This run uses the ASAP7 PDK with modified .lib files. The gates' delay, capacitance and power values were changed, so the results differ from those of the original ASAP7. The other PDK files (.lef, .gds, wire RC) are unchanged.

$ cat src/rtl/mips_core_pkg.sv
// Shared core types for the branch-prediction path.
//   BranchOutcome      : resolved branch direction reported by EX (TAKEN = 1).
//   pht_sched_state_e  : states of the PHT access scheduler.
//   sat_update()       : 2-bit saturating counter step toward the observed outcome.
package mips_core_pkg;

  typedef enum logic {
    NOT_TAKEN = 1'b0,
    TAKEN     = 1'b1
  } BranchOutcome;

  typedef enum logic [1:0] {
    BOOT   = 2'd0,
    INIT   = 2'd1,
    RUN    = 2'd2,
    UPD_WB = 2'd3
  } pht_sched_state_e;

  // Already-saturated counters come back unchanged, so they are simply rewritten.
  function automatic logic [1:0] sat_update(input logic [1:0] ctr, input logic taken);
    logic [1:0] result;
    if (taken) begin
      result = (ctr == 2'b11) ? 2'b11 : ctr + 2'b01;
    end else begin
      result = (ctr == 2'b00) ? 2'b00 : ctr - 2'b01;
    end
    return result;
  endfunction

endpackage

$ cat src/rtl/pht_update_fifo.sv
// Small synchronous FIFO holding queued PHT feedback entries ({idx, outcome}).
//   clk, rst : clock, asynchronous active-high reset (flushes the queue)
//   push/din : enqueue request and data; ignored while full
//   pop      : dequeue request; ignored while empty
//   full, empty, count : occupancy, all from registered state
//   head     : oldest entry, valid whenever !empty
module pht_update_fifo #(
  parameter int WIDTH = 9,
  parameter int DEPTH = 4
) (
  input  logic                     clk,
  input  logic                     rst,
  input  logic                     push,
  input  logic [WIDTH-1:0]         din,
  input  logic                     pop,
  output logic                     full,
  output logic                     empty,
  output logic [$clog2(DEPTH):0]   count,
  output logic [WIDTH-1:0]         head
);

  localparam int PW = $clog2(DEPTH);
  localparam int CW = PW + 1;

  logic [PW-1:0]    wr_ptr_reg;
  logic [PW-1:0]    rd_ptr_reg;
  logic [CW-1:0]    count_reg;
  logic             push_ok;
  logic             pop_ok;
  logic [WIDTH-1:0] entry_q [DEPTH];

  assign full    = (count_reg == CW'(DEPTH));
  assign empty   = (count_reg == '0);
  assign count   = count_reg;
  assign push_ok = push && !full;
  assign pop_ok  = pop && !empty;

  genvar gi;
  generate
    for (gi = 0; gi < DEPTH; gi++) begin : g_entry
      logic [WIDTH-1:0] data_reg;

      always_ff @(posedge clk or posedge rst) begin
        if (rst) begin
          data_reg <= '0;
        end else if (push_ok && (wr_ptr_reg == PW'(gi))) begin
          data_reg <= din;
        end
      end

      assign entry_q[gi] = data_reg;
    end
  endgenerate

  assign head = entry_q[rd_ptr_reg];

  // DEPTH is a power of two, so the pointers wrap naturally.
  always_ff @(posedge clk or posedge rst) begin
    if (rst) begin
      wr_ptr_reg <= '0;
      rd_ptr_reg <= '0;
      count_reg  <= '0;
    end else begin
      if (push_ok) wr_ptr_reg <= wr_ptr_reg + PW'(1);
      if (pop_ok)  rd_ptr_reg <= rd_ptr_reg + PW'(1);
      count_reg <= count_reg + CW'(push_ok) - CW'(pop_ok);
    end
  end

endmodule

$ cat src/rtl/pht_access_scheduler.sv
// Arbiter for the single-port, sync-read gshare pattern history table.
//   clk, rst                      : clock, asynchronous active-high reset
//   req_valid/req_idx/req_ready   : decode lookup handshake
//   rsp_valid/rsp_counter/rsp_taken : lookup result, one cycle after accept
//   fb_valid/fb_idx/fb_outcome/fb_ready : EX feedback push into the update queue
//   init_done                     : table sweep to INIT_VAL finished
//   pht_en/pht_we/pht_addr/pht_wdata/pht_rdata : PHT memory port
module pht_access_scheduler
  import mips_core_pkg::*;
#(
  parameter int         IDX_BITS   = 8,
  parameter int         FIFO_DEPTH = 4,
  parameter logic [1:0] INIT_VAL   = 2'b01
) (
  input  logic                clk,
  input  logic                rst,
  input  logic                req_valid,
  input  logic [IDX_BITS-1:0] req_idx,
  output logic                req_ready,
  output logic                rsp_valid,
  output logic [1:0]          rsp_counter,
  output logic                rsp_taken,
  input  logic                fb_valid,
  input  logic [IDX_BITS-1:0] fb_idx,
  input  logic                fb_outcome,
  output logic                fb_ready,
  output logic                init_done,
  output logic                pht_en,
  output logic                pht_we,
  output logic [IDX_BITS-1:0] pht_addr,
  output logic [1:0]          pht_wdata,
  input  logic [1:0]          pht_rdata
);

  localparam int                  ENTRY_W  = IDX_BITS + 1;
  localparam int                  CNT_W    = $clog2(FIFO_DEPTH) + 1;
  localparam logic [IDX_BITS-1:0] LAST_IDX = '1;

  pht_sched_state_e    state_reg;
  logic [IDX_BITS-1:0] init_cnt_reg;
  logic                init_done_reg;
  logic                rsp_valid_reg;

  logic                fifo_full;
  logic                fifo_empty;
  logic [CNT_W-1:0]    fifo_count;
  logic [ENTRY_W-1:0]  fifo_head;
  logic                fifo_pop;
  logic                upd_rd;
  logic [IDX_BITS-1:0] head_idx;
  logic                head_taken;

  pht_update_fifo #(
    .WIDTH (ENTRY_W),
    .DEPTH (FIFO_DEPTH)
  ) u_fifo (
    .clk   (clk),
    .rst   (rst),
    .push  (fb_valid),
    .din   ({fb_idx, fb_outcome}),
    .pop   (fifo_pop),
    .full  (fifo_full),
    .empty (fifo_empty),
    .count (fifo_count),
    .head  (fifo_head)
  );

  assign head_idx   = fifo_head[ENTRY_W-1:1];
  assign head_taken = fifo_head[0];

  assign fb_ready    = ~fifo_full;
  assign init_done   = init_done_reg;
  assign rsp_valid   = rsp_valid_reg;
  // The PHT holds its read data, so gate it to keep the response bus quiet when idle.
  assign rsp_counter = rsp_valid_reg ? pht_rdata : 2'b00;
  assign rsp_taken   = rsp_counter[1];

  // Port arbitration. Lookups normally win; a full queue forces the head update
  // through so feedback cannot be starved indefinitely.
  always_comb begin
    pht_en    = 1'b0;
    pht_we    = 1'b0;
    pht_addr  = '0;
    pht_wdata = 2'b00;
    req_ready = 1'b0;
    upd_rd    = 1'b0;
    fifo_pop  = 1'b0;
    case (state_reg)
      INIT: begin
        pht_en    = 1'b1;
        pht_we    = 1'b1;
        pht_addr  = init_cnt_reg;
        pht_wdata = INIT_VAL;
      end
      RUN: begin
        if (fifo_full && (fifo_count != '0)) begin
          pht_en   = 1'b1;
          pht_addr = head_idx;
          upd_rd   = 1'b1;
        end else if (req_valid) begin
          req_ready = 1'b1;
          pht_en    = 1'b1;
          pht_addr  = req_idx;
        end else if (!fifo_empty) begin
          pht_en   = 1'b1;
          pht_addr = head_idx;
          upd_rd   = 1'b1;
        end
      end
      UPD_WB: begin
        // pht_rdata is the head counter read in the previous RUN cycle.
        pht_en    = 1'b1;
        pht_we    = 1'b1;
        pht_addr  = head_idx;
        pht_wdata = sat_update(pht_rdata, head_taken);
        fifo_pop  = 1'b1;
      end
      default: ;
    endcase
  end

  always_ff @(posedge clk or posedge rst) begin
    if (rst) begin
      state_reg     <= BOOT;
      init_cnt_reg  <= '0;
      init_done_reg <= 1'b0;
      rsp_valid_reg <= 1'b0;
    end else begin
      rsp_valid_reg <= req_ready;
      case (state_reg)
        BOOT: begin
          init_cnt_reg <= '0;
          state_reg    <= INIT;
        end
        INIT: begin
          init_cnt_reg <= init_cnt_reg + IDX_BITS'(1);
          if (init_cnt_reg == LAST_IDX) begin
            state_reg     <= RUN;
            init_done_reg <= 1'b1;
          end
        end
        RUN: begin
          if (upd_rd) state_reg <= UPD_WB;
        end
        UPD_WB: begin
          state_reg <= RUN;
        end
        default: state_reg <= BOOT;
      endcase
    end
  end

endmodule

$ cat config.mk
export PLATFORM = asap7
export DESIGN_NAME = pht_access_scheduler
export DESIGN_NICKNAME = d
export VERILOG_FILES = /design/src/rtl/mips_core_pkg.sv /design/src/rtl/pht_update_fifo.sv /design/src/rtl/pht_access_scheduler.sv
export SDC_FILE = /design/constraint.sdc
export NUM_CORES = 1
export LEC_CHECK = 0
export BC_NLDM_LIB_FILES = /design/modified/asap7sc7p5t_AO_RVT_FF_nldm_211120.lib /design/modified/asap7sc7p5t_INVBUF_RVT_FF_nldm_220122.lib /design/modified/asap7sc7p5t_OA_RVT_FF_nldm_211120.lib /design/modified/asap7sc7p5t_SIMPLE_RVT_FF_nldm_211120.lib /design/modified/asap7sc7p5t_SEQ_RVT_FF_nldm_220123.lib
export BUFFER_PORTS_ARGS = -buffer_cell BUFx3_ASAP7_75t_R
export CAP_MARGIN = 25
export CORE_ASPECT_RATIO = 1.75
export CORE_UTILIZATION = 40
export CORNER = BC
export CTS_CLUSTER_SIZE = 14
export DETAILED_ROUTE_END_ITERATION = 6
export GPL_ROUTABILITY_DRIVEN = 0
export PLACE_DENSITY_LB_ADDON = 0.08
export SETUP_SLACK_MARGIN = 20.0
export SLEW_MARGIN = 10
export SYNTH_ARGS = -nofsm -noshare
export SYNTH_HDL_FRONTEND = slang
export SYNTH_SLANG_ARGS = --single-unit
export TNS_END_PERCENT = 100
$ cat constraint.sdc
# times in ps, capacitances in fF
create_clock -name clk -period 258 [get_ports clk]
set_input_delay 25.8 -clock clk [delete_from_list [all_inputs] [get_ports clk]]
set_output_delay 25.8 -clock clk [all_outputs]
set_load 2 [all_outputs]
$ cat asap7_excerpts/config.mk
# Some lines of asap7/config.mk
# The design's config.mk overrides what is set with ?=.
export DONT_USE_CELLS          = *x1p*_ASAP7* *xp*_ASAP7*
export DONT_USE_CELLS          += SDF* ICG*
export PLACE_DENSITY ?= 0.60
export MIN_ROUTING_LAYER       ?= M2
export MIN_CLK_ROUTING_LAYER   ?= M4
export MAX_ROUTING_LAYER       ?= M7
$ cat asap7_excerpts/tech.lef
# Some lines of asap7/lef/asap7_tech_1x_201209.lef
LAYER M2
  TYPE ROUTING ;
  DIRECTION HORIZONTAL ;
  WIDTH 0.018 ;
  PITCH 0.045 0.036 ;
END M2
LAYER M3
  TYPE ROUTING ;
  DIRECTION VERTICAL ;
  PITCH 0.036 ;
  WIDTH 0.018 ;
END M3
LAYER M4
  TYPE ROUTING ;
  DIRECTION HORIZONTAL ;
  PITCH 0.048 ;
  WIDTH 0.024 ;
END M4
LAYER M5
  TYPE ROUTING ;
  DIRECTION VERTICAL ;
  PITCH 0.048 ;
  WIDTH 0.024 ;
END M5
LAYER M6
  TYPE ROUTING ;
  DIRECTION HORIZONTAL ;
  PITCH 0.064 ;
  WIDTH 0.032 ;
END M6
LAYER M7
  TYPE ROUTING ;
  DIRECTION VERTICAL ;
  PITCH 0.064 ;
  WIDTH 0.032 ;
  TYPE ROUTING ;
  DIRECTION VERTICAL ;
END M7
# Some lines of asap7/lef/asap7sc7p5t_28_R_1x_220121a.lef
SITE asap7sc7p5t
  CLASS CORE ;
  SIZE 0.054 BY 0.270 ;
END asap7sc7p5t
$ cat asap7_excerpts/setRC.tcl
# Some lines of asap7/setRC.tcl
# Resistance in kohm and capacitance in fF, per um of wire. Final timing uses extracted values instead.
set_layer_rc -layer M2 -resistance 4.62311E-02 -capacitance 1.84542E-01
set_layer_rc -layer M3 -resistance 3.63251E-02 -capacitance 1.53955E-01
set_layer_rc -layer M4 -resistance 2.03083E-02 -capacitance 1.89434E-01
set_layer_rc -layer M5 -resistance 1.93005E-02 -capacitance 1.71593E-01
set_layer_rc -layer M6 -resistance 1.18619E-02 -capacitance 1.76146E-01
set_layer_rc -layer M7 -resistance 1.25311E-02 -capacitance 1.47030E-01
set_wire_rc -signal -resistance 3.23151E-02 -capacitance 1.73323E-01
set_wire_rc -clock -resistance 5.13971E-02 -capacitance 1.44549E-01
$ cat asap7_excerpts/modified/cells.lib
/* Modified .lib (not the original ASAP7 values) */
/* Excerpt of the modified library that the flow read. It holds, for a selection of cell families,
   the type with the most instances after synthesis of the first run. Some cells of the worst setup
   path after synthesis of the first run are included. Delay tables are given for some arcs of that
   path, cut to the rows and columns near its slews and loads. Of an arc's conditions, only those
   that set its delay on the path are kept. Further tables are examples, with their first few index
   points only. Units and nominal conditions, the same in each file, are given once. Everything else
   is left out. */
/* /design/modified/asap7sc7p5t_AO_RVT_FF_nldm_211120.lib (modified) */
library (asap7sc7p5t_AO_RVT_FF_nldm_211120) {
  delay_model : table_lookup;
  capacitive_load_unit (1,ff);
  leakage_power_unit : "1pW";
  time_unit : "1ps";
  voltage_unit : "1V";
  nom_voltage : 0.77;
  lu_table_template (delay_template_7x7_x1) {
    variable_1 : input_net_transition;
    variable_2 : total_output_net_capacitance;
  }
  power_lut_template (power_template_7x7_x1) {
    variable_1 : input_transition_time;
    variable_2 : total_output_net_capacitance;
  }
  cell (AO21x1_ASAP7_75t_R) {
    area : 0.08748;
    leakage_power () {
      value : 73.8136;
    }
    pin (Y) {
      direction : output;
      function : "(A1 * A2) + (B)";
      internal_power () {
        related_pin : "B";
        when : "(!A1 * !A2)";
        rise_power (power_template_7x7_x1) {
          index_1 ("5, 10");
          index_2 ("0.72, 1.44");
          values ( \
            "0.201792, 0.211285", \
            "0.192103, 0.199914" \
          );
        }
      }
    }
    pin (A1) {
      direction : input;
      capacitance : 0.601408;
      rise_capacitance : 0.601408;
      fall_capacitance : 0.593249;
    }
    pin (A2) {
      direction : input;
      capacitance : 0.615148;
      rise_capacitance : 0.615148;
      fall_capacitance : 0.614981;
    }
    pin (B) {
      direction : input;
      capacitance : 0.615429;
      rise_capacitance : 0.608013;
      fall_capacitance : 0.615429;
    }
  }
  cell (AO222x2_ASAP7_75t_R) {
    area : 0.17496;
    pin (Y) {
      direction : output;
      function : "(A1 * A2) + (B1 * B2) + (C1 * C2)";
      timing () {
        related_pin : "C1";
        timing_sense : positive_unate;
        timing_type : combinational;
        when : "(A1 * !A2 * B1 * !B2 * C2)";
        cell_rise (delay_template_7x7_x1) {
          index_1 ("10, 20, 40");
          index_2 ("1.44, 2.88");
          values ( \
            "20.7816, 23.9979", \
            "23.9554, 26.9845", \
            "28.756, 31.8586" \
          );
        }
      }
    }
    pin (A1) {
      direction : input;
      capacitance : 0.593649;
      rise_capacitance : 0.586135;
      fall_capacitance : 0.593649;
    }
    pin (A2) {
      direction : input;
      capacitance : 0.560539;
      rise_capacitance : 0.560539;
      fall_capacitance : 0.560399;
    }
    pin (B1) {
      direction : input;
      capacitance : 0.589928;
      rise_capacitance : 0.583061;
      fall_capacitance : 0.589928;
    }
    pin (B2) {
      direction : input;
      capacitance : 0.544908;
      rise_capacitance : 0.544908;
      fall_capacitance : 0.544044;
    }
    pin (C1) {
      direction : input;
      capacitance : 0.632792;
      rise_capacitance : 0.632792;
      fall_capacitance : 0.632691;
    }
    pin (C2) {
      direction : input;
      capacitance : 0.591072;
      rise_capacitance : 0.591072;
      fall_capacitance : 0.584114;
    }
  }
}
/* /design/modified/asap7sc7p5t_INVBUF_RVT_FF_nldm_220122.lib (modified) */
library (asap7sc7p5t_INVBUF_RVT_FF_nldm_211120) {
  lu_table_template (delay_template_7x7_x1) {
    variable_1 : input_net_transition;
    variable_2 : total_output_net_capacitance;
  }
  cell (BUFx2_ASAP7_75t_R) {
    area : 0.0729;
    leakage_power () {
      value : 48.708;
    }
    pin (Y) {
      direction : output;
      function : "A";
    }
    pin (A) {
      direction : input;
      capacitance : 0.68668;
      rise_capacitance : 0.68668;
      fall_capacitance : 0.68628;
    }
  }
  cell (BUFx4f_ASAP7_75t_R) {
    area : 0.11664;
    pin (Y) {
      direction : output;
      function : "A";
      timing () {
        related_pin : "A";
        timing_sense : positive_unate;
        timing_type : combinational;
        cell_rise (delay_template_7x7_x1) {
          index_1 ("10, 20, 40");
          index_2 ("5.76, 11.52");
          values ( \
            "25.3885, 31.8482", \
            "29.5396, 35.9709", \
            "35.1914, 41.7655" \
          );
        }
      }
    }
    pin (A) {
      direction : input;
      capacitance : 1.29704;
      rise_capacitance : 1.29704;
      fall_capacitance : 1.29637;
    }
  }
  cell (INVx1_ASAP7_75t_R) {
    area : 0.04374;
    leakage_power () {
      value : 25.4406;
    }
    pin (Y) {
      direction : output;
      function : "!A";
      timing () {
        related_pin : "A";
        timing_sense : negative_unate;
        timing_type : combinational;
        cell_rise (delay_template_7x7_x1) {
          index_1 ("5, 10");
          index_2 ("0.72, 1.44, 2.88");
          values ( \
            "6.8984, 9.52142, 14.6577", \
            "8.86151, 11.755, 16.8682" \
          );
        }
      }
    }
    pin (A) {
      direction : input;
      capacitance : 0.574321;
      rise_capacitance : 0.57429;
      fall_capacitance : 0.574321;
    }
  }
}
/* /design/modified/asap7sc7p5t_OA_RVT_FF_nldm_211120.lib (modified) */
library (asap7sc7p5t_OA_RVT_FF_nldm_211120) {
  lu_table_template (delay_template_7x7_x1) {
    variable_1 : input_net_transition;
    variable_2 : total_output_net_capacitance;
  }
  power_lut_template (power_template_7x7_x1) {
    variable_1 : input_transition_time;
    variable_2 : total_output_net_capacitance;
  }
  cell (OA21x2_ASAP7_75t_R) {
    area : 0.10206;
    leakage_power () {
      value : 99.4501;
    }
    pin (Y) {
      direction : output;
      function : "(A1 * B) + (A2 * B)";
      timing () {
        related_pin : "A1";
        timing_sense : positive_unate;
        timing_type : combinational;
        cell_rise (delay_template_7x7_x1) {
          index_1 ("5, 10");
          index_2 ("1.44, 2.88");
          values ( \
            "18.4627, 21.45", \
            "20.1879, 23.1758" \
          );
        }
      }
      internal_power () {
        related_pin : "B";
        when : "(!A1 * A2)";
        rise_power (power_template_7x7_x1) {
          index_1 ("5, 10, 20");
          index_2 ("1.44, 2.88, 5.76");
          values ( \
            "0.285219, 0.298418, 0.313127", \
            "0.277469, 0.289792, 0.305282", \
            "0.271221, 0.28004, 0.285472" \
          );
        }
      }
    }
    pin (A1) {
      direction : input;
      capacitance : 0.494686;
      rise_capacitance : 0.488096;
      fall_capacitance : 0.494686;
    }
    pin (A2) {
      direction : input;
      capacitance : 0.518792;
      rise_capacitance : 0.518792;
      fall_capacitance : 0.518737;
    }
    pin (B) {
      direction : input;
      capacitance : 0.509057;
      rise_capacitance : 0.509057;
      fall_capacitance : 0.503402;
    }
  }
}
/* /design/modified/asap7sc7p5t_SIMPLE_RVT_FF_nldm_211120.lib (modified) */
library (asap7sc7p5t_SIMPLE_RVT_FF_nldm_250407) {
  lu_table_template (delay_template_7x7) {
    variable_1 : input_net_transition;
    variable_2 : total_output_net_capacitance;
  }
  cell (AND2x2_ASAP7_75t_R) {
    area : 0.08748;
    cell_leakage_power : 73.1116;
    leakage_power () {
      value : 73.1116;
    }
    pin (Y) {
      direction : output;
      function : "(A * B)";
    }
    pin (A) {
      direction : input;
      capacitance : 0.576838;
      rise_capacitance : 0.576838;
      fall_capacitance : 0.565321;
    }
    pin (B) {
      direction : input;
      capacitance : 0.588551;
      rise_capacitance : 0.587662;
      fall_capacitance : 0.588551;
    }
  }
  cell (AND4x1_ASAP7_75t_R) {
    area : 0.10206;
    pin (Y) {
      direction : output;
      function : "(A * B * C * D)";
      timing () {
        related_pin : "D";
        timing_sense : positive_unate;
        timing_type : combinational;
        cell_rise (delay_template_7x7) {
          index_1 ("10, 20, 40");
          index_2 ("0.72, 1.44, 2.88");
          values ( \
            "25.4582, 28.7753, 34.3367", \
            "26.6544, 29.971, 35.5281", \
            "28.3059, 31.7046, 37.3533" \
          );
        }
      }
    }
    pin (A) {
      direction : input;
      capacitance : 0.670742;
      rise_capacitance : 0.669516;
      fall_capacitance : 0.670742;
    }
    pin (B) {
      direction : input;
      capacitance : 0.626136;
      rise_capacitance : 0.626136;
      fall_capacitance : 0.615382;
    }
    pin (C) {
      direction : input;
      capacitance : 0.624353;
      rise_capacitance : 0.624353;
      fall_capacitance : 0.612645;
    }
    pin (D) {
      direction : input;
      capacitance : 0.642657;
      rise_capacitance : 0.642657;
      fall_capacitance : 0.630205;
    }
  }
  cell (NAND2x1_ASAP7_75t_R) {
    area : 0.08748;
    cell_leakage_power : 87.6274;
    leakage_power () {
      value : 87.6274;
    }
    pin (Y) {
      direction : output;
      function : "(!A) + (!B)";
    }
    pin (A) {
      direction : input;
      capacitance : 1.11135;
      rise_capacitance : 1.11135;
      fall_capacitance : 1.07667;
    }
    pin (B) {
      direction : input;
      capacitance : 1.11297;
      rise_capacitance : 1.11131;
      fall_capacitance : 1.11297;
    }
  }
  cell (NAND2x2_ASAP7_75t_R) {
    area : 0.1458;
    pin (Y) {
      direction : output;
      function : "(!A) + (!B)";
      timing () {
        related_pin : "A";
        timing_sense : negative_unate;
        timing_type : combinational;
        cell_rise (delay_template_7x7) {
          index_1 ("40, 80, 160");
          index_2 ("2.88, 5.76, 11.52");
          values ( \
            "25.1578, 32.0749, 43.2369", \
            "34.2492, 43.3425, 57.9677", \
            "47.8949, 59.8489, 78.9809" \
          );
        }
      }
    }
    pin (A) {
      direction : input;
      capacitance : 2.16206;
      rise_capacitance : 2.16206;
      fall_capacitance : 2.09728;
    }
    pin (B) {
      direction : input;
      capacitance : 2.28841;
      rise_capacitance : 2.28449;
      fall_capacitance : 2.28841;
    }
  }
  cell (NOR2x1_ASAP7_75t_R) {
    area : 0.08748;
    cell_leakage_power : 28.4412;
    leakage_power () {
      value : 28.4412;
    }
    pin (Y) {
      direction : output;
      function : "(!A * !B)";
      timing () {
        related_pin : "A";
        timing_sense : negative_unate;
        timing_type : combinational;
        cell_rise (delay_template_7x7) {
          index_1 ("5, 10, 20");
          index_2 ("0.72, 1.44, 2.88");
          values ( \
            "10.8458, 13.8654, 19.7715", \
            "12.7939, 15.91, 21.8456", \
            "15.3038, 19.0189, 25.6143" \
          );
        }
      }
    }
    pin (A) {
      direction : input;
      capacitance : 1.03497;
      rise_capacitance : 1.00011;
      fall_capacitance : 1.03497;
    }
    pin (B) {
      direction : input;
      capacitance : 1.04898;
      rise_capacitance : 1.04898;
      fall_capacitance : 1.04712;
    }
  }
  cell (OR2x2_ASAP7_75t_R) {
    area : 0.08748;
    pin (Y) {
      direction : output;
      function : "(A) + (B)";
      timing () {
        related_pin : "B";
        timing_sense : positive_unate;
        timing_type : combinational;
        cell_rise (delay_template_7x7) {
          index_1 ("20, 40");
          index_2 ("1.44, 2.88");
          values ( \
            "27.4417, 31.0498", \
            "33.3921, 37.0975" \
          );
        }
      }
    }
    pin (A) {
      direction : input;
      capacitance : 0.562637;
      rise_capacitance : 0.550281;
      fall_capacitance : 0.562637;
    }
    pin (B) {
      direction : input;
      capacitance : 0.560601;
      rise_capacitance : 0.560601;
      fall_capacitance : 0.560042;
    }
  }
  cell (OR3x1_ASAP7_75t_R) {
    area : 0.08748;
    cell_leakage_power : 69.1664;
    leakage_power () {
      value : 69.1664;
    }
    pin (Y) {
      direction : output;
      function : "(A) + (B) + (C)";
    }
    pin (A) {
      direction : input;
      capacitance : 0.640621;
      rise_capacitance : 0.640621;
      fall_capacitance : 0.639418;
    }
    pin (B) {
      direction : input;
      capacitance : 0.600923;
      rise_capacitance : 0.589431;
      fall_capacitance : 0.600923;
    }
    pin (C) {
      direction : input;
      capacitance : 0.633343;
      rise_capacitance : 0.6205;
      fall_capacitance : 0.633343;
    }
  }
  cell (TIEHIx1_ASAP7_75t_R) {
    area : 0.04374;
    cell_leakage_power : 0.882143;
    leakage_power () {
      value : 0.882143;
    }
    pin (H) {
      direction : output;
      function : "1";
    }
  }
  cell (XNOR2x2_ASAP7_75t_R) {
    area : 0.16038;
    cell_leakage_power : 132.754;
    leakage_power () {
      value : 132.754;
    }
    pin (Y) {
      direction : output;
      function : "(A * B) + (!A * !B)";
      timing () {
        related_pin : "A";
        timing_sense : non_unate;
        timing_type : combinational;
        cell_rise (delay_template_7x7) {
          index_1 ("5, 10, 20");
          index_2 ("1.44, 2.88, 5.76");
          values ( \
            "20.7353, 23.0027, 27.0735", \
            "21.8907, 24.1635, 28.2302", \
            "23.9129, 26.1828, 30.26" \
          );
        }
      }
    }
    pin (A) {
      direction : input;
      capacitance : 1.07142;
      rise_capacitance : 1.06507;
      fall_capacitance : 1.07142;
    }
    pin (B) {
      direction : input;
      capacitance : 1.0042;
      rise_capacitance : 1.0042;
      fall_capacitance : 0.909035;
    }
  }
}
/* /design/modified/asap7sc7p5t_SEQ_RVT_FF_nldm_220123.lib (modified) */
library (asap7sc7p5t_SEQ_RVT_FF_nldm_220123) {
  lu_table_template (delay_template_7x7) {
    variable_1 : input_net_transition;
    variable_2 : total_output_net_capacitance;
  }
  power_lut_template (passive_power_template_7x1) {
    variable_1 : input_transition_time;
  }
  cell (DFFASRHQNx1_ASAP7_75t_R) {
    area : 0.37908;
    leakage_power () {
      value : 165.884;
    }
    pin (QN) {
      direction : output;
      function : "IQN";
      timing () {
        related_pin : "CLK";
        timing_sense : non_unate;
        timing_type : rising_edge;
        cell_fall (delay_template_7x7) {
          index_1 ("5, 10, 20");
          index_2 ("5.76, 11.52");
          values ( \
            "89.096, 113.643", \
            "91.5213, 116.067", \
            "95.9534, 120.495" \
          );
        }
      }
    }
    pin (CLK) {
      direction : input;
      capacitance : 0.407553;
      rise_capacitance : 0.407553;
      fall_capacitance : 0.407396;
      internal_power () {
        when : "(!D * !RESETN * !SETN * !QN)";
        rise_power (passive_power_template_7x1) {
          index_1 ("5, 10");
          values ( \
            "0.498405, 0.491193" \
          );
        }
      }
    }
    pin (D) {
      direction : input;
      capacitance : 0.504977;
      rise_capacitance : 0.504977;
      fall_capacitance : 0.502614;
    }
    pin (RESETN) {
      direction : input;
      capacitance : 0.650356;
      rise_capacitance : 0.650356;
      fall_capacitance : 0.648245;
    }
    pin (SETN) {
      direction : input;
      capacitance : 0.943213;
      rise_capacitance : 0.941309;
      fall_capacitance : 0.943213;
    }
    ff (IQN,IQNN) {
      clear : "!SETN";
      clocked_on : "CLK";
      next_state : "!D";
      preset : "!RESETN";
    }
  }
}
Results with the modified .lib:
Word-level counts from Yosys, hierarchy flattened:

Index checks and enable logic that the tools add are counted.

* order comparisons: 1
* eq/ne operators: 11
* multiplexer cells: 28
* $add $sub $neg: 7
* reduce and logical (&&, ||, !) cells: 18
* bitwise gates (word level): 2

Operators by type and width (number)
* $mux W8: 3
* $pmux W8 S3: 1
* $bmux W9 S2: 1
* $mux W9: 2
* $pmux W8 S2: 1
* $mux W2: 6
* $mux W1: 11
* $eq A2 B2 Y1 const B: 5
* $add A8 B1 Y8 const B: 1
* $eq A8 B8 Y1 const B: 1
* $pmux W2 S4: 1
* $logic_and A1 B1 Y1: 7
* $add A2 B1 Y2 const B: 3
* $logic_not A2 Y1: 3
* $eq A2 B1 Y1 const B: 2
* $ne A2 B2 Y1 const B: 2
* $pmux W2 S2: 1
* $reduce_and A2 Y1: 2
* $add A3 B1 Y3: 1
* $eq A3 B3 Y1 const B: 1
* $ge A3 B3 Y1 const B: 1
* $logic_not A3 Y1: 1
* $not A2 Y3: 1
* $reduce_bool A3 Y1: 1
* 7 further kinds: 8

* logic and storage cells: 78
* bits in registers: 55
* input bits: 23

Logic depth before layout (Yosys ltp):

Gate-level depths: netlist of the first run.

* depth in word-level cells: 8
* depth in mapped cells: 7
* mapped depth without buffers: 4

By module:

A second synthesis of the first run with hierarchy kept.

* cells, all modules: 327
* area, all modules: 46.714 µm²

By module, submodules not included
* pht_update_fifo: cells each 232, sequential area each 16.300 µm², area each 34.030 µm², times used 1
* pht_access_scheduler: cells each 95, sequential area each 4.549 µm², area each 12.685 µm², times used 1

Least setup slack after synthesis of the first run:

Ideal clock, no wire load.

* path kind: register -> output
* from: register u_fifo.count_reg[0] (netlist: u_fifo.count[0])
* to: output port pht_addr[0]
* required time: 232.2 ps
* stages on the path, launching flop included: 7
* slack: -31.2 ps
* arrival: 263.4 ps
* cell sequence: DFFASRHQNx1 > NAND2x2 > OR2x2 > BUFx3 > AND4x1 > BUFx4f > AO222x2

* word-level cells in the longest chain between the ends: 5
* elaborated cells between the ends (all ways): 8

Ends and longest elaborated chain
* start, declared: line pht_update_fifo.sv:27 `logic [CW-1:0] count_reg;`
* start signal, assigned: line pht_update_fifo.sv:66 `count_reg <= count_reg + CW'(push_ok) - CW'(pop_ok);`
* $logic_not A3 Y1: line pht_update_fifo.sv:33 `assign empty = (count_reg == '0);`
* $mux W8: line pht_access_scheduler.sv:104 `end else if (!fifo_empty) begin`
* $mux W8: line pht_access_scheduler.sv:100 `end else if (req_valid) begin`
* $mux W8 *: line pht_access_scheduler.sv:96 `if (fifo_full && (fifo_count != '0)) begin`
* $pmux W8 S3 *: line pht_access_scheduler.sv:88 `case (state_reg)`
* end, declared: line pht_access_scheduler.sv:30 `output logic [IDX_BITS-1:0] pht_addr,`

Every way passes the cells marked *; elsewhere a longest branch is shown, timed or not.

Worst setup path in the final report of the first run:

* from: register u_fifo.count_reg[1] (netlist: u_fifo.count[1])
* to: output port pht_addr[5]

The elaborated chain is that of the path after synthesis.

Use of the excerpt's cells after synthesis of the first run:

Instances and area
* AO21x1: number 62, area 5.424 µm²
* DFFASRHQNx1: number 55, area 20.849 µm²
* INVx1: number 55, area 2.406 µm²
* OA21x2: number 39, area 3.980 µm²
* NAND2x1: number 18, area 1.575 µm²
* BUFx2: number 15, area 1.094 µm²
* NOR2x1: number 11, area 0.962 µm²
* AO222x2: number 8, area 1.400 µm²
* AND2x2: number 8, area 0.700 µm²
* OR3x1: number 6, area 0.525 µm²
* OR2x2: number 5, area 0.437 µm²
* XNOR2x2: number 4, area 0.642 µm²
* NAND2x2: number 2, area 0.292 µm²
* BUFx4f: number 1, area 0.117 µm²
* AND4x1: number 1, area 0.102 µm²
* TIEHIx1: number 1, area 0.044 µm²
* types not in the excerpt (10): number 46, area 5.234 µm²
* all cells: number 337, area 45.781 µm²

Worst setup path after synthesis of the first run, arc by arc:

Ideal clock, no wire load.

* path kind: register -> output
* launch clock arrival: 0.0 ps

Arcs
* DFFASRHQNx1: arc CLK -> QN, edge in and out rise -> fall, input slew 0.0 ps, load capacitance 5.99 fF, cell delay 87.6 ps, arrival at the output 87.6 ps
* NAND2x2: arc A -> Y, edge in and out fall -> rise, input slew 65.6 ps, load capacitance 4.22 fF, cell delay 34.8 ps, arrival at the output 122.5 ps
* OR2x2: arc B -> Y, edge in and out rise -> rise, input slew 39.1 ps, load capacitance 0.83 fF, cell delay 31.5 ps, arrival at the output 154.0 ps
* BUFx3: arc A -> Y, edge in and out rise -> rise, input slew 11.8 ps, load capacitance 3.23 fF, cell delay 24.5 ps, arrival at the output 178.5 ps
* AND4x1: arc D -> Y, edge in and out rise -> rise, input slew 15.5 ps, load capacitance 1.30 fF, cell delay 28.8 ps, arrival at the output 207.3 ps
* BUFx4f: arc A -> Y, edge in and out rise -> rise, input slew 16.8 ps, load capacitance 7.57 fF, cell delay 30.2 ps, arrival at the output 237.5 ps
* AO222x2: arc C1 -> Y, edge in and out rise -> rise, input slew 22.9 ps, load capacitance 2.00 fF, cell delay 25.8 ps, arrival at the output 263.4 ps

* arrival: 263.4 ps
* required time: 232.2 ps
* slack: -31.2 ps

Results with the modified .lib:
==> results of run 1 <==
## metrics by stage
step	utilization	setup WS, ps	TNS, ps	power (mW)	cell area [um2]
finish	0.531	-92.7	-1759	1.86	60.0
detailed placement	0.484	-9.31	-69.5	1.59	54.7
floorplan	-	-22.6	-181	1.50	48.8
global placement	0.484	-5.86	-42.2	1.59	54.7
global route	0.531	-101	-2072	1.90	60.0
CTS	0.519	-92.0	-1802	1.81	58.7
## worst max path at each step
stage	start	endpoint
final	u_fifo.count[1]	pht_addr[5]
after global routing	u_fifo.rd_ptr_reg[1]	pht_wdata[1]
after CTS	u_fifo.count[1]	pht_addr[5]
after detailed placement	u_fifo.count[1]	pht_addr[5]
after global placement	u_fifo.count[1]	pht_addr[5]
after floorplan	u_fifo.count[0]	pht_addr[0]
## kinds of logic (layout without fill, tap and decap cells)
kind of cell,Yosys count,after routing
AOI/OAI and AO/OA,134,137
buffers and inverters,78,156
and+or+nand+nor,63,68
DFF,55,55
xor gates and xnor gates,6,6
other,1,55
## Yosys cell counts, types with 5 or more instances
library cell | number | area share
AND3x1 | 6 | 0.011
OA211x2 | 17 | 0.043
OA21x2 | 39 | 0.087
AO21x1 | 62 | 0.12
OR4x1 | 5 | 0.011
NOR2x1 | 11 | 0.021
BUFx2 | 15 | 0.024
OR3x1 | 6 | 0.011
OR2x2 | 5 | 0.0096
NAND2x1 | 18 | 0.034
DFFASRHQNx1 | 55 | 0.46
AO222x2 | 8 | 0.031
BUFx3 | 5 | 0.0096
AND2x2 | 8 | 0.015
INVx1 | 55 | 0.053
## power by group
| part | leakage (nW) | switching (mW) | internal (mW) | total, mW |
|---|---|---|---|---|
| combinational | 20.2 | 0.343 | 0.563 | 0.907 |
| sequential | 5.65 | 0.0686 | 0.720 | 0.789 |
| clock | 0.378 | 0.100 | 0.0606 | 0.161 |
| total | 26.3 | 0.512 | 1.34 | 1.86 |
## placed cells by master (no fill, tap or decap), types with 5 or more instances in the layout
cell	Yosys	layout
BUFx4	0	5
NAND2x1	18	16
BUFx2	15	22
OA211x2	17	20
NOR2x1	11	10
OA21x2	39	39
INVx1	55	51
TIEHIx1	1	55
AO21x1	62	62
BUFx6f	2	11
OR3x1	6	6
DFFASRHQNx1	55	55
NAND2x2	2	8
AND3x1	6	6
AND2x2	8	7
AO222x2	8	8
BUFx3	5	60
OR4x1	5	5
## worst max-delay path: stages (launching register included)
cell	delay [ps]
DFFASRHQNx1	86
BUFx3	32
AND3x1	27
AOI21x1	13
OA21x2	31
AO222x2	36
BUFx3	24
## per-layer routing
layer,vias up,track usage
M1,1373,-
M2,2068,0.158
M3,192,0.195
M4,27,0.0170
M5,0,0.0201
M6,0,0
M7,-,0
## final cells by class
class                   instances  area [um2]
fillers                       678        53.0
multi-input cells             211        21.9
flip-flops and latches         55        20.8
repair buffers                 93        8.46
well taps                     104        3.03
inverters                      55        2.49
tie cells                      55        2.41
clock buffers                   5       0.510
clock inverters                 3       0.277
## what timing repair did
item / in CTS / in global routing
hold buffers: 22 / 0
endpoints found under the hold margin: 97 / 0
cloned: 4 / 5
setup buffers: 8 / 6
setup endpoints to repair: 58 / 63
pin swaps: 9 / 13
gates resized for setup: 12 / 6
==> results.yml, run 1 <==
layout:
  n_antenna_cell: 0
  drive_above_1_share: 0.426
  fin_nets: 499
  syn_to_final_growth_pct: 31.0
  largest_reg_flops: 36
  instances_no_fill: 581
logic_synthesis:
  seq_area_frac_synth: 0.455
  synthXorXnorAreaFrac: 0.0210
  yosys_warnings: 1
  ys_ff_latch: 55
  synth_compound_area_frac: 0.302
  yosys.area_share.simple: 0.125
  syn_area_um2: 45.8
  synth_cells: 337
  async_flop_share: 1.00
  synth_ff_type: "DFFASRHQNx1"
  avgSynthCellArea_um2: 0.136
  synthAdderAreaFrac: 0
  ys_types: 26
  synth_comb_area_leader: "compound AO/OA/AOI/OAI gates"
die:
  die_w_um: 10.1
  die_h_um: 16.2
  io_pins: 42
  rows: 52
  coreArea_um2: 113
  start_util: 0.405
  die_area_um2: 163
sta:
  setup_violations: 53
  timing.fmax_mhz: 2850
  report.final.slew_viol_count: 0
  fin_ws_ps: -92.7
  worst_hold_slack_ps: 1.99
  maxSlewHeadroom: 0.359
  fin_crit_ps: 351
  finalCritPeriodShare: 1.36
  finalHoldViolations: 0
  rsz0062_at_grt: "true"
  clock_skew_ps: 5.40
  worstMarginPinSlew_ps: 205
detailed_routing:
  drc_errors: 0
  num_vias: 3660
  top_layer: "M5"
  drt-pass1-iter-count: 2
  wl_m3_um: 659
  drt-initial-drc-count: 92
  wl_per_cell_um: 1.94
  routed_via_density: 6.30
  drtAntennaViolNets: 0
  m2Wirelength_um: 369
  wl_m4_um: 73
  totalWireLength_mm: 1.13
clock_tree:
  cts_root_buffer: "BUFx4"
  clkTransAtPathRegs_ps: 34
  cts_max_level: 2
  max-clock-path-buffers: 2
  tritoncts: "built"
  insertion_delay_ps: 74
  clock_sinks: 55
  cts_buffers: 5
outcome:
  violations: "negative setup slack"
  status: "finished, violations left"
power:
  power_density_nw_per_um2: 31000
  power_leakage_nw: 26.3
  ir_worst_vdd_mv: 6.27
global_route:
  grt_max_degree: 56
  grt-ovfl-total: 0
  grt_pass1_wl_mm: 1.66
  grt_pass1_vias: 3287
  grt_usage: 0.0816
setup_path:
  end_kind: "output port"
  worstPathMaxFanout: 8
  reg2reg_from: "u_fifo.count[0]"
  crit_type: "reg -> out"
  worst-r2r-setup-slack_ps: -28
  crit_path_start_kind: "register"
  r2r-end: "u_fifo.g_entry[2].data_reg[3]"
  rr_worst_depth: 6
  required_ps: 232
  crit_arrival_ps: 325
place:
  place_inst: 530
  io_buffers: 41
  hpwl_um: 736
worst_hold_path:
  holdCritPathClass: "in -> async"
run:
  max_cap_violations: 0
No activity file was read; power rests on OpenSTA's default activity.
==> run 2, diff against run 1 <==
CORE_MARGIN = 1.2   (was default)
Results with the modified .lib:
==> run 2 against run 1 <==
Net effect:
- first-iteration DRC count shrank 4.3%
- sequential share of layout area grew 0.32 points
- register-to-register slack lost 8 ps
- largest power group unchanged
- die area grew 6.5%
- sequential power is essentially flat
- the run ends with negative hold slack, negative setup slack unresolved
- fmax grew 1.6%
==> results.yml, run 2 (synthesis gave the netlist of run 1 again) <==
sta:
  tns_ps: -2244
  fin_crit_ps: 345
  clock_skew_ps: 4.09
  finalCritPeriodShare: 1.34
  worstMarginPinSlew_ps: 214
  timing.fmax_mhz: 2900
  fin_ws_ps: -87.1
  rsz0062_at_grt: "true"
  maxSlewHeadroom: 0.332
  setup_violations: 54
  worst_hold_slack_ps: -1.27
  finalHoldViolations: 4
  report.final.slew_viol_count: 0
setup_path:
  crit_type: "reg -> out"
  cp_cell_sequence: "BUFx10, NAND2x1, OA211x2, AO21x1, AO222x2, BUFx3"
  crit_arrival_ps: 319
  required_ps: 232
  worst-r2r-setup-slack_ps: -36
  worstPathMaxFanout: 37
  crit_path_start_kind: "register"
  end_kind: "output port"
  slowest_stage: "DFFASRHQNx1"
  worst_path_largest_cell_delay_ps: 76
place:
  hpwl_um: 739
  place_worst_setup_slack_ps: -7.98
  io_buffers: 41
layout:
  fin_util: 0.540
  drive_above_1_share: 0.415
  fin_nets: 490
  final_common_cell: "AO21x1"
  mostFrequentLayoutCells: "62 x AO21x1, 55 x DFFASRHQNx1, 55 x TIEHIx1"
  n_antenna_cell: 0
  syn_to_final_growth_pct: 29.7
  largest_reg_flops: 36
global_route:
  grt_pass1_wl_mm: 1.68
  grt_pass1_vias: 3302
  grt_max_degree: 56
  grt_usage: 0.0749
  grt-ovfl-total: 0
clock_tree:
  cts_max_level: 2
  cts_root_buffer: "BUFx4"
  max-clock-path-buffers: 2
  clkTransAtPathRegs_ps: 36
  cts_buffers: 5
  tritoncts: "built"
  clock_sinks: 55
  insertion_delay_ps: 72
die:
  io_pins: 42
  die_w_um: 10.5
  die_area_um2: 174
  die_h_um: 16.6
  rows: 51
  start_util: 0.416
  coreArea_um2: 110
power:
  ir_worst_vdd_mv: 6.11
  power_density_nw_per_um2: 31000
  power_leakage_nw: 26.1
detailed_routing:
  wl_per_cell_um: 1.88
  drt-pass1-iter-count: 4
  routed_via_density: 6.15
  drc_errors: 0
  totalWireLength_mm: 1.07
  num_vias: 3504
  drt-initial-drc-count: 88
  drtAntennaViolNets: 0
worst_hold_path:
  holdCritPathClass: "in -> async"
run:
  max_cap_violations: 0
outcome:
  violations: "negative hold slack, negative setup slack"
  status: "finished, violations left"
[run 2: changes by cell type in the layout (fill, tap and decap cells not counted), sizes merged]
cell / change
OA211: -1
BUF: -5
NAND2: -2
INV: -1
[run 2: cell type report]
type,instances,area (um2)
clock buffers,6,0.627
clock inverters,2,0.204
fillers,645,50.7
inverters,55,2.48
multi-input cells,208,21.6
flip-flops and latches,55,20.8
well taps,102,2.97
tie cells,55,2.41
repair buffers,87,8.28
[run 2: through the flow]
stage	power, mW	area [um2]	std cells	hold WS, ps
2_1_floorplan	1.50	48.8	391	27.5
3_3_place_gp	1.59	54.7	529	48.6
3_5_place_dp	1.59	54.7	529	48.5
4_1_cts	1.83	58.9	568	4.09
5_1_grt	1.89	59.4	570	5.39
6_report	1.84	59.4	570	-1.27
[run 2: what timing repair did]
action,4_1_cts,5_1_grt
resized for setup,21,7
cloned,4,1
hold buffers,22,0
hold endpoints to repair,97,0
pin swaps,15,9
setup endpoints to repair,60,64
setup buffers,6,2
[run 2: worst paths after layout]
path                                      start                       endpoint  depth (start not counted)
max reg2reg                     u_fifo.count[1]  u_fifo.g_entry[0].data_reg[8]                          7
max                        u_fifo.rd_ptr_reg[1]                    pht_addr[7]                          6
min                                         rst  u_fifo.g_entry[0].data_reg[5]                          3
max in group asynchronous                   rst                u_fifo.count[2]                          3
min in group clk                      fb_idx[4]  u_fifo.g_entry[0].data_reg[5]                          4
min reg2reg                     init_cnt_reg[6]                init_cnt_reg[6]                          1
[run 2: critical path, delay by kind of cell, from the launching register on]
family,cells,cell delay [ps]
AOI/OAI and AO/OA,3,83
buffers and inverters,2,70
DFF,1,76
and+or+nand+nor,1,11
[run 2: layer usage]
| metal | vias up | GRT usage | routed length, um |
|---|---|---|---|
| M1 | 1350 | - | - |
| M2 | 2000 | 0.147 | 383 |
| M3 | 131 | 0.178 | 614 |
| M4 | 23 | 0.0127 | 47 |
| M5 | 0 | 0.0205 | 26 |
| M6 | 0 | 0 | 0 |
| M7 | - | 0 | 0 |
[run 2: where the power goes]
part | leakage [nW] | switching [mW] | total, mW | internal [mW]
logic | 20.1 | 0.325 | 0.881 | 0.556
registers | 5.65 | 0.0715 | 0.792 | 0.720
clock network | 0.389 | 0.0998 | 0.169 | 0.0688
==> run 3, diff against run 2 <==
CTS_BUF_LIST = BUFx16f_ASAP7_75t_R   (was default)
SYNTH_HIERARCHICAL = 1   (was default)
SYNTH_MINIMUM_KEEP_SIZE = 0   (was default)
Results with the modified .lib:
==> run 3 against run 2 <==
Net effect:
- the flow finishes with violations (negative setup slack)
- power increased by 7.2%
- die area up 1.7%
- register-to-register slack about the same
- clock skew decreased by 1.3 ps
- non-clock buffer count grew 14
- clock power rose by 83%
- critical endpoint is now pht_addr[3]
- largest power group unchanged
==> results.yml, run 3 <==
sta:
  finalHoldViolations: 0
  worstMarginPinSlew_ps: 140
  report.final.slew_viol_count: 0
  setup_violations: 32
  worst_hold_slack_ps: 3.41
  timing.fmax_mhz: 3060
  maxSlewHeadroom: 0.562
  rsz0062_at_grt: "true"
  fin_crit_ps: 327
  clock_skew_ps: 2.75
  finalCritPeriodShare: 1.27
  fin_ws_ps: -68.6
layout:
  n_antenna_cell: 0
  fin_nets: 499
  final_common_cell: "BUFx3"
  instances_no_fill: 580
  fin_util: 0.556
  mostFrequentLayoutCells: "72 x BUFx3, 55 x DFFASRHQNx1, 55 x TIEHIx1"
  drive_above_1_share: 0.477
  n_fill_cell: 668
  syn_to_final_growth_pct: 35.5
  largest_reg_flops: 36
die:
  rows: 52
  start_util: 0.411
  die_area_um2: 176
  die_h_um: 16.7
  coreArea_um2: 114
  io_pins: 42
  die_w_um: 10.6
detailed_routing:
  routed_via_density: 6.00
  drt-pass1-iter-count: 3
  drtAntennaViolNets: 0
  totalWireLength_mm: 1.10
  drt-initial-drc-count: 111
  num_vias: 3478
  wl_per_cell_um: 1.89
  drc_errors: 0
clock_tree:
  insertion_delay_ps: 53
  tritoncts: "built"
  clock_sinks: 55
  cts_root_buffer: "BUFx16f"
  cts_buffers: 5
  clkTransAtPathRegs_ps: 14
  max-clock-path-buffers: 2
  cts_max_level: 2
place:
  io_buffers: 41
  hpwl_um: 735
  place_inst: 537
  place_worst_setup_slack_ps: -22.3
global_route:
  grt_usage: 0.0766
  grt_pass1_vias: 3374
  grt_max_degree: 39
  grt-ovfl-total: 0
  grt_pass1_wl_mm: 1.70
setup_path:
  crit_path_start_kind: "register"
  worst-r2r-setup-slack_ps: -37
  cp-startpoint: "u_fifo/count[0]"
  reg2reg_from: "u_fifo/count[1]"
  crit_family: "flip-flops"
  slowest_stage: "DFFASRHQNx1"
  crit_arrival_ps: 301
  crit_type: "reg -> out"
  worstPathMaxFanout: 8
  worst_path_largest_cell_delay_ps: 83
  cp.buffers_inverters: 2
  required_ps: 232
  worstSetupEndpoint: "pht_addr[3]"
  r2r-end: "u_fifo/g_entry[1].data_reg[4]"
  rr_worst_depth: 8
  cp_cell_sequence: "INVx2, OR3x1, AND2x2, OA21x2, AO222x2, BUFx3"
  cp.depth: 6
  end_kind: "output port"
logic_synthesis:
  synth.area.top_cells: "DFFASRHQNx1 45%, OA21x2 11%, NAND2x1 9.9%"
  synth_ff_type: "DFFASRHQNx1"
  syn_area_um2: 46.7
  yosysTopAreaCellShare: 0.446
  async_flop_share: 1.00
  ys_types: 36
  avgSynthCellArea_um2: 0.143
  ys_top_cells_by_count: "55 x DFFASRHQNx1, 53 x NAND2x1, 49 x OA21x2, 41 x INVx1, 23 x AO21x1"
  ys_ff_latch: 55
  synth_cells: 327
  synth_most_common_cell: "DFFASRHQNx1"
  seq_area_frac_synth: 0.446
  yosys_warnings: 33
  yosys.area.top_type: "DFFASRHQNx1"
outcome:
  violations: "negative setup slack"
  status: "finished, violations left"
worst_hold_path:
  holdCritPathClass: "in -> async"
power:
  design_power_total_mw: 1.97
  ir_worst_vdd_mv: 8.23
  power_leakage_nw: 30.6
  power_density_nw_per_um2: 31200
run:
  max_cap_violations: 0
run 3: changes by cell type after synthesis, sizes merged, moves of 5 or more:
| cell | delta |
|---|---|
| OA21 | +10 |
| INV | -11 |
| BUF | -5 |
| AO21 | -38 |
| OA211 | -6 |
| NAND2 | +33 |
run 3: where the power goes:
| group | total, mW | internal (mW) | leakage [nW] | switching (mW) |
|---|---|---|---|---|
| clock | 0.309 | 0.198 | 0.964 | 0.111 |
| sequential | 0.796 | 0.708 | 5.69 | 0.0882 |
| combinational | 0.868 | 0.557 | 24.0 | 0.311 |
run 3: worst min-delay path by stage:
| stage | from | endpoint | slack [ps] | depth (start not counted) |
|---|---|---|---|---|
| after global routing | rst | init_cnt_reg[5] | 3 | 3 |
| after global placement | rst | init_cnt_reg[5] | 42 | 2 |
| after floorplan | rst | init_cnt_reg[0] | 16 | 1 |
| after CTS | rst | init_cnt_reg[2] | 1 | 3 |
| final | rst | init_cnt_reg[6] | 3 | 3 |
| after detailed placement | rst | init_cnt_reg[2] | 41 | 2 |
run 3: per-stage QoR:
step	cell area (um2)	setup TNS (ps)
6_report	63.3	-1290
5_1_grt	63.3	-1514
4_1_cts	62.4	-971
3_5_place_dp	56.6	-226
3_3_place_gp	56.6	-191
2_1_floorplan	49.5	-172
run 3: tightest hold or removal path, stage by stage:
cell	delay [ps]
BUFx2	17
BUFx3	20
INVx1	38
run 3: layout make-up:
| class | instances | area [um2] | share of cell area |
|---|---|---|---|
| multi-input combinational | 213 | 23.4 | 0.370 |
| sequential | 55 | 20.8 | 0.329 |
| timing repair buffer | 101 | 9.75 | 0.154 |
| tap | 104 | 3.03 | 0.0479 |
| tie | 55 | 2.41 | 0.0380 |
| inverter | 44 | 2.10 | 0.0332 |
| clock buffer | 5 | 1.60 | 0.0253 |
| clock inverter | 3 | 0.146 | 0.00230 |
run 3: cells by family (layout without fill, tap and decap cells):
family,count (synthesis),count (layout),share of synthesized area
and+or+nand+nor,91,92,0.175
adders and majority gates,3,3,0.00999
AOI/OAI and AO/OA,104,108,0.246
xor gates and xnor gates,10,10,0.0343
buffers and inverters,62,153,0.0865
DFF,55,55,0.446
other,2,55,0.00187
run 3: repair_timing:
item,CTS,global route
resized for setup,24,12
pin swaps,8,19
cloned,6,0
hold buffers,11,0
setup endpoints to repair,54,48
setup buffers,14,8
hold endpoints to repair,67,0
run 3: routing by layer:
| metal | wire length [um] | GRT usage | part of all wire |
|---|---|---|---|
| M7 | 0 | 0 | 0 |
| M6 | 0 | 0 | 0 |
| M5 | 25 | 0.0204 | 0.023 |
| M4 | 53 | 0.0124 | 0.048 |
| M3 | 622 | 0.181 | 0.57 |
| M2 | 394 | 0.152 | 0.36 |
